--- config.mk ---
export PLATFORM = asap7
export DESIGN_NAME = debug_regfile_reader
export DESIGN_NICKNAME = d
export VERILOG_FILES = /design/src/rtl/debug_regfile_reader.sv
export SDC_FILE = /design/constraint.sdc
export NUM_CORES = 1
export LEC_CHECK = 0
export BUFFER_PORTS_ARGS = -buffer_cell BUFx4_ASAP7_75t_R
export CORE_UTILIZATION = 40
export CORNER = TC
export CTS_BUF_LIST = BUFx8_ASAP7_75t_R
export CTS_CLUSTER_DIAMETER = 25
export DETAILED_ROUTE_END_ITERATION = 10
export PLACE_DENSITY_LB_ADDON = 0.1
export SLEW_MARGIN = 10
export SYNTH_ARGS = -nofsm -noshare
export SYNTH_HDL_FRONTEND = slang
export SYNTH_SLANG_ARGS = --single-unit
--- constraint.sdc ---
# times in ps, capacitances in fF
create_clock -name clk -period 310 [get_ports clk]
set_input_delay 15.5 -clock clk [delete_from_list [all_inputs] [get_ports clk]]
set_output_delay 15.5 -clock clk [all_outputs]
set_load 1 [all_outputs]
--- src/rtl/debug_regfile_reader.sv ---
// Debug-side reader that freezes the register file, walks every register through the
// decode-stage debug read port and streams each word MSB-byte-first over valid/ready.
module debug_regfile_reader #(
  parameter int NUM_REGS = 32,
  parameter int ADDR_W   = 5,
  parameter int DATA_W   = 32
) (
  input  logic              clk,
  input  logic              rst,
  input  logic              start,
  output logic              Debug_on,
  output logic [ADDR_W-1:0] Debug_read_reg,
  input  logic [DATA_W-1:0] out_regDebug,
  output logic [7:0]        tx_data,
  output logic              tx_valid,
  input  logic              tx_ready,
  output logic              busy,
  output logic              done
);

  localparam int BYTES = DATA_W / 8;
  localparam int CNT_W = (BYTES > 1) ? $clog2(BYTES) : 1;
  localparam logic [CNT_W-1:0]  LAST_BYTE = CNT_W'(BYTES - 1);
  localparam logic [ADDR_W-1:0] LAST_IDX  = ADDR_W'(NUM_REGS - 1);

  localparam logic [2:0] S_IDLE  = 3'd0;
  localparam logic [2:0] S_WAIT  = 3'd1;
  localparam logic [2:0] S_LATCH = 3'd2;
  localparam logic [2:0] S_SEND  = 3'd3;
  localparam logic [2:0] S_DONE  = 3'd4;

  logic [2:0]        state_q,   state_d;
  logic [ADDR_W-1:0] index_q,   index_d;
  logic [CNT_W-1:0]  byteCnt_q, byteCnt_d;
  logic [DATA_W-1:0] shreg_q,   shreg_d;
  logic              debugOn_q, debugOn_d;
  logic              txValid_q, txValid_d;
  logic              busy_q,    busy_d;
  logic              done_q,    done_d;
  logic              handshake;

  assign handshake = txValid_q && tx_ready;

  // The termination check precedes the index increment, so the index never wraps.
  always_comb begin
    state_d   = state_q;
    index_d   = index_q;
    byteCnt_d = byteCnt_q;
    shreg_d   = shreg_q;
    case (state_q)
      S_IDLE: begin
        if (start) begin
          state_d = S_WAIT;
          index_d = '0;
        end
      end
      S_WAIT: begin
        state_d = S_LATCH;
      end
      S_LATCH: begin
        shreg_d   = out_regDebug;
        byteCnt_d = '0;
        state_d   = S_SEND;
      end
      S_SEND: begin
        if (handshake) begin
          shreg_d = shreg_q << 8;
          if (byteCnt_q == LAST_BYTE) begin
            byteCnt_d = '0;
            if (index_q == LAST_IDX) begin
              state_d = S_DONE;
            end else begin
              index_d = index_q + ADDR_W'(1);
              state_d = S_WAIT;
            end
          end else begin
            byteCnt_d = byteCnt_q + CNT_W'(1);
          end
        end
      end
      S_DONE: begin
        state_d = S_IDLE;
      end
      default: begin
        state_d = S_IDLE;
      end
    endcase
  end

  // Status outputs are decoded from the next state so they leave the design as flops.
  always_comb begin
    debugOn_d = (state_d == S_WAIT) || (state_d == S_LATCH) || (state_d == S_SEND);
    txValid_d = (state_d == S_SEND);
    busy_d    = (state_d != S_IDLE);
    done_d    = (state_d == S_DONE);
  end

  always_ff @(posedge clk) begin
    if (rst) begin
      state_q   <= S_IDLE;
      index_q   <= '0;
      byteCnt_q <= '0;
      shreg_q   <= '0;
      debugOn_q <= 1'b0;
      txValid_q <= 1'b0;
      busy_q    <= 1'b0;
      done_q    <= 1'b0;
    end else begin
      state_q   <= state_d;
      index_q   <= index_d;
      byteCnt_q <= byteCnt_d;
      shreg_q   <= shreg_d;
      debugOn_q <= debugOn_d;
      txValid_q <= txValid_d;
      busy_q    <= busy_d;
      done_q    <= done_d;
    end
  end

  assign Debug_on       = debugOn_q;
  assign Debug_read_reg = index_q;
  assign tx_data        = shreg_q[DATA_W-1 -: 8];
  assign tx_valid       = txValid_q;
  assign busy           = busy_q;
  assign done           = done_q;

endmodule
==> flow_summary.json, run 1 <==
{
  "status": "finished clean",
  "cts_buffers": 5,
  "drt_first_pass_iters": 4,
  "die_height_um": 11.35,
  "finalSetupTns_ps": 0,
  "end_kind": "flip-flop",
  "rsz0062_at_grt": "no",
  "timing.final.crit_period_ps": 272.6,
  "h-tree-depth": 2,
  "final_common_cell": "BUFx4",
  "drt-initial-drc-count": 107,
  "die_area_um2": 128.7,
  "slew_headroom": 0.6506,
  "io_pins": 53,
  "dp_hpwl_um": 498.7,
  "critPathArrivalTime_ps": 309,
  "design.core.area_um2": 85.26,
  "synthSimpleGateAreaFrac": 0.2070,
  "fin_nets": 354,
  "cp_num_cells": 5,
  "syn_inst": 281,
  "synth_xor_area_frac": 0,
  "synth_nets": 317,
  "clock.fmax_mhz": 3668,
  "synth_seq_cells": 45,
  "grt_pass1_wl_um": 1118,
  "fillers": 463,
  "worstMarginPinSlew_ps": 111.8,
  "syn_avg_cell_area_um2": 0.1243,
  "p_sw_w": 0.00009119,
  "intPower_w": 0.0003009,
  "crit_buf_inv": 2,
  "cts-resized-gates": 0,
  "seqPwrFrac": 0.502,
  "slew_violations": 0,
  "cp_top_family": "buffers and inverters",
  "layout_common_cells": "BUFx4 (52), INVx1 (49), DFFHQNx1 (45), AND3x1 (40), OA211x2 (27)",
  "fin_skew_ps": 2.518,
  "grt_pass1_vias": 2344,
  "power.total_w": 0.0003922,
  "min_to": "state_q[2]",
  "min-delay-start": "rst",
  "stdcell_area_um2": 41.61,
  "worst_ep_required_time_ps": 346,
  "syn2layout_area_growth_pct": 19.11,
  "clockBufferDepth": 2,
  "yosys_warnings": 1,
  "start_kind": "flip-flop",
  "cpPeakStageDelay_ps": 63,
  "via_per_inst": 6.749,
  "drive_gt1_frac": 0.4025,
  "synth_comb_area_leader": "compound AO/OA/AOI/OAI gates",
  "cp_common_cell": "BUFx3",
  "multi_input_area_um2": 17.07,
  "path_cells": "BUFx3, NAND2x1, BUFx3, AO221x1, OA211x2",
  "r2r_cells": 5,
  "switching_share": 0.2325,
  "leakage_nw": 39.32,
  "min_path_type": "in -> reg",
  "slowest_stage": "DFFHQNx1",
  "p_clk_frac": 0.309,
  "remaining_drc_errors": 0,
  "combPwrFrac": 0.189,
  "grt_overflow_total": 0,
  "clk_pin_slew_ps": 16,
  "grt_max_degree": 40,
  "cts-root-buf": "BUFx8",
  "crit_type": "reg -> reg",
  "maxCapViolations": 0,
  "row_count": 34,
  "synth_fa_ha_area_frac": 0,
  "holdPathStages": 3,
  "cts_setup_buffers": 0,
  "placed_cell_area_um2": 40.52,
  "ys_seq_area_frac": 0.3756,
  "fin_crit_sh": 0.8795,
  "hold_buffers": 0,
  "ant_nets": 0,
  "wl_per_cell_um": 1.816,
  "finalSetupViolations": 0,
  "power_density_nw_per_um2": 9424,
  "place_congestion": 0.5108,
  "track_usage": 0.06877,
  "synthesis.area_um2": 34.93,
  "clk-insertion-delay-late_ps": 48,
  "hold_violations": 0,
  "peakVddDrop_mv": 2.653,
  "r2r_end": "shreg_q[12]",
  "r2r-start": "state_q[2]",
  "cp_max_fo": 39,
  "numPortBuffers": 52,
  "largest_reg_flops": 32,
  "seqCellArea_um2": 13.12,
  "initial_utilization": 0.4097,
  "reg2reg_slack_ps": 37,
  "clock-sinks": 45,
  "tritoncts": "built",
  "die_x_um": 11.35,
  "synth_compound_area_frac": 0.2817,
  "diodes": 0,
  "vias": 2605,
  "ys_types": 29,
  "wl_um": 701
}
## power by group through the flow
| stage | clock network (W) | logic (W) | registers (W) |
|---|---|---|---|
| floorplan | 0 | 0.0000544 | 0.000202 |
| global placement | 0 | 0.0000745 | 0.000203 |
| detailed placement | 0 | 0.0000745 | 0.000203 |
| CTS | 0.000123 | 0.0000748 | 0.000197 |
| global route | 0.000127 | 0.0000784 | 0.000197 |
| finish | 0.000121 | 0.0000740 | 0.000197 |
## kinds of logic (layout without fill, tap and decap cells)
logic type	after synthesis	count (layout)
AO/OA/AOI/OAI	78	78
flip-flops	45	45
buffers and inverters	80	117
AND/OR/NAND/NOR	78	78
## cells in the mapped netlist, drive strengths merged
cell type / number / area share
AND5: 3 / 0.015
OR4: 4 / 0.012
AND4: 3 / 0.0088
OR5: 1 / 0.0033
OR3: 3 / 0.0075
AND3: 40 / 0.10
OAI21: 3 / 0.010
AO32: 1 / 0.0033
AO211: 2 / 0.013
INV: 49 / 0.063
OA31: 1 / 0.0063
AO221: 24 / 0.10
AOI21: 1 / 0.0033
OA21: 15 / 0.044
AND2: 11 / 0.028
AO21: 3 / 0.0075
OA211: 27 / 0.090
BUF: 31 / 0.073
NAND2: 3 / 0.0075
NOR2: 8 / 0.020
DFFHQN: 45 / 0.38
OR2: 2 / 0.0050
AO22: 1 / 0.0038
## metal layers
metal,up-vias,global-route usage,routed length (µm)
M7,-,0,0
M6,0,0,0
M5,0,0.01899,24
M4,30,0.02698,96
M3,182,0.1257,317
M2,1330,0.1656,263
M1,1063,-,-
## worst register-to-register path, delay by kind of cell (launching register included)
kind                   cells  stage delay (ps)
AO/OA/AOI/OAI              2               68
buffers and inverters      2               91
flip-flops                 1               63
AND/OR/NAND/NOR            1               40
## how the worst max path moves through the flow
stage                from                 to  slack (ps)
2_1_floorplan  state_q[1]  Debug_read_reg[3]          56
3_3_place_gp   state_q[2]        shreg_q[22]          35
3_5_place_dp   state_q[2]        shreg_q[22]          33
4_1_cts        state_q[2]        shreg_q[22]          36
5_1_grt        state_q[2]        shreg_q[12]          27
6_report       state_q[2]        shreg_q[12]          37
## layout make-up
| type | instances | share of cell area |
|---|---|---|
| well taps | 68 | 0.04765 |
| repair buffers | 61 | 0.1479 |
| clock buffers | 6 | 0.02523 |
| flip-flops and latches | 45 | 0.3153 |
| clock inverters | 1 | 0.001051 |
| inverters | 49 | 0.05256 |
| multi-input cells | 156 | 0.4103 |
## per-stage QoR
stage / setup slack (ps) / util / cells / hold slack (ps)
after floorplan: 56.24 / - / 281 / 43.87
after global placement: 35.11 / 0.4752 / 379 / 53.79
after detailed placement: 33.18 / 0.4752 / 379 / 54.21
after CTS: 36.19 / 0.4880 / 386 / 1.292
after global routing: 27.04 / 0.4880 / 386 / 2.307
final: 37.37 / 0.4880 / 386 / 2.501
No activity file was read; power rests on OpenSTA's default activity.
==> inputs of run 2 (changes only) <==
--- a/config.mk
+++ b/config.mk
@@ -6,7 +6,7 @@
 export NUM_CORES = 1
 export LEC_CHECK = 0
 export BUFFER_PORTS_ARGS = -buffer_cell BUFx4_ASAP7_75t_R
-export CORE_UTILIZATION = 40
+export CORE_UTILIZATION = 57
 export CORNER = TC
 export CTS_BUF_LIST = BUFx8_ASAP7_75t_R
 export CTS_CLUSTER_DIAMETER = 25
==> flow_summary.json, run 2 (same netlist as run 1, synthesis figures left out) <==
{
  "cts_buffers": 5,
  "row_count": 28,
  "status": "finished clean",
  "cts-resized-gates": 0,
  "wl_per_cell_um": 1.689,
  "fin_skew_ps": 3.166,
  "finalSetupViolations": 0,
  "min_to": "state_q[2]",
  "r2r_cells": 5,
  "end_kind": "flip-flop",
  "slowest_stage": "DFFHQNx1",
  "final_common_cell": "BUFx4",
  "dp_hpwl_um": 449.8,
  "timing.final.crit_period_ps": 265.9,
  "power_density_nw_per_um2": 9262,
  "track_usage": 0.08119,
  "layout_common_cells": "BUFx4 (52), INVx1 (48), DFFHQNx1 (45), AND3x1 (40), OA211x2 (27)",
  "clockBufferDepth": 2,
  "via_per_inst": 6.936,
  "grt_pass1_wl_um": 1040,
  "holdPathStages": 3,
  "largest_reg_flops": 32,
  "hold_violations": 0,
  "crit_type": "reg -> reg",
  "remaining_drc_errors": 0,
  "worst_ep_required_time_ps": 346,
  "finalSetupTns_ps": 0,
  "cts-root-buf": "BUFx8",
  "slew_headroom": 0.6130,
  "fin_cells": 373,
  "wl_um": 630,
  "h-tree-depth": 2,
  "min-delay-start": "rst",
  "cpPeakStageDelay_ps": 64,
  "peakVddDrop_mv": 2.623,
  "cp_max_fo": 39,
  "fillers": 328,
  "setup_slack_ps": 44.12,
  "grt_max_degree": 40,
  "worstMarginPinSlew_ps": 123.8,
  "hold_buffers": 0,
  "cts_setup_buffers": 0,
  "diodes": 0,
  "leakage_nw": 39.17,
  "path_cells": "BUFx3, NAND2x1, BUFx3, AO221x1, OA211x2",
  "die_x_um": 9.828,
  "min_path_type": "in -> reg",
  "pre_cts_ws_ps": 46.36,
  "crit_buf_inv": 2,
  "fin_nets": 354,
  "reg2reg_slack_ps": 44,
  "cp_num_cells": 5,
  "grt_pass1_vias": 2386,
  "place_congestion": 0.5448,
  "start_kind": "flip-flop",
  "dp.cells": 367,
  "cp_top_family": "buffers and inverters",
  "drive_gt1_frac": 0.4038,
  "initial_utilization": 0.5942,
  "tritoncts": "built",
  "fin_crit_sh": 0.8577,
  "die_area_um2": 96.59,
  "clock.fmax_mhz": 3761,
  "slew_violations": 0,
  "maxCapViolations": 0,
  "clk_pin_slew_ps": 17,
  "io_pins": 53,
  "r2r_end": "shreg_q[21]",
  "syn2layout_area_growth_pct": 17.65,
  "r2r-start": "state_q[2]",
  "vias": 2587,
  "grt_overflow_total": 0,
  "drt-initial-drc-count": 120,
  "numPortBuffers": 52,
  "clk-insertion-delay-late_ps": 48,
  "clock-sinks": 45,
  "critPathArrivalTime_ps": 302,
  "die_height_um": 9.828,
  "cp_common_cell": "BUFx3",
  "rsz0062_at_grt": "no",
  "drt_first_pass_iters": 4,
  "ant_nets": 0,
  "design.core.area_um2": 58.79
}
## run 2: routing by layer
| layer | wire [µm] | vias to the layer above | GRT usage |
|---|---|---|---|
| M4 | 69 | 31 | 0.03163 |
| M6 | 0 | 0 | 0 |
| M5 | 24 | 0 | 0.02732 |
| M1 | - | 1062 | - |
| M2 | 243 | 1325 | 0.1831 |
| M7 | 0 | - | 0 |
| M3 | 293 | 169 | 0.1553 |
## run 2: report_power, final
part | leakage [nW] | switching, W | total (W) | internal (W)
Sequential | 10.0 | 0.00000464 | 0.000197 | 0.000192
Combinational | 27.9 | 0.0000313 | 0.0000737 | 0.0000423
Clock | 1.24 | 0.0000539 | 0.000110 | 0.0000560
Total | 39.2 | 0.0000899 | 0.000381 | 0.000291
## run 2: how the worst max path moves through the flow
| stage | startpoint | endpoint | slack [ps] |
|---|---|---|---|
| finish | state_q[2] | shreg_q[21] | 44 |
| global route | state_q[2] | shreg_q[25] | 34 |
| CTS | state_q[2] | shreg_q[21] | 49 |
| detailed placement | state_q[2] | shreg_q[21] | 46 |
| global placement | state_q[2] | shreg_q[21] | 50 |
| floorplan | state_q[1] | Debug_read_reg[3] | 56 |
## run 2: cell type report
type / instances / area, µm² / area share
Inverter: 49 / 2.187 / 0.05321
Tap cell: 56 / 1.633 / 0.03973
Clock buffer: 5 / 0.8748 / 0.02128
Timing Repair Buffer: 61 / 6.153 / 0.1497
Multi-Input combinational cell: 156 / 17.07 / 0.4154
Sequential cell: 45 / 13.12 / 0.3193
Clock inverter: 1 / 0.05832 / 0.001419
## run 2: worst min-delay path, delay by kind of cell
| family | cells | cell delay [ps] |
|---|---|---|
| buffers and inverters | 2 | 31 |
| and+or+nand+nor | 1 | 17 |
## run 2: through the flow
| stage | area, µm² | utilization | power (W) | hold WS [ps] |
|---|---|---|---|---|
| 6_report | 41.10 | 0.6992 | 0.0003807 | 1.861 |
| 5_1_grt | 41.10 | 0.6992 | 0.0003898 | 0.9505 |
| 4_1_cts | 41.10 | 0.6992 | 0.0003815 | 1.146 |
| 3_5_place_dp | 40.17 | 0.6833 | 0.0002765 | 53.66 |
| 3_3_place_gp | 40.17 | 0.6833 | 0.0002761 | 54.97 |
| 2_1_floorplan | 34.93 | - | 0.0002569 | 43.87 |
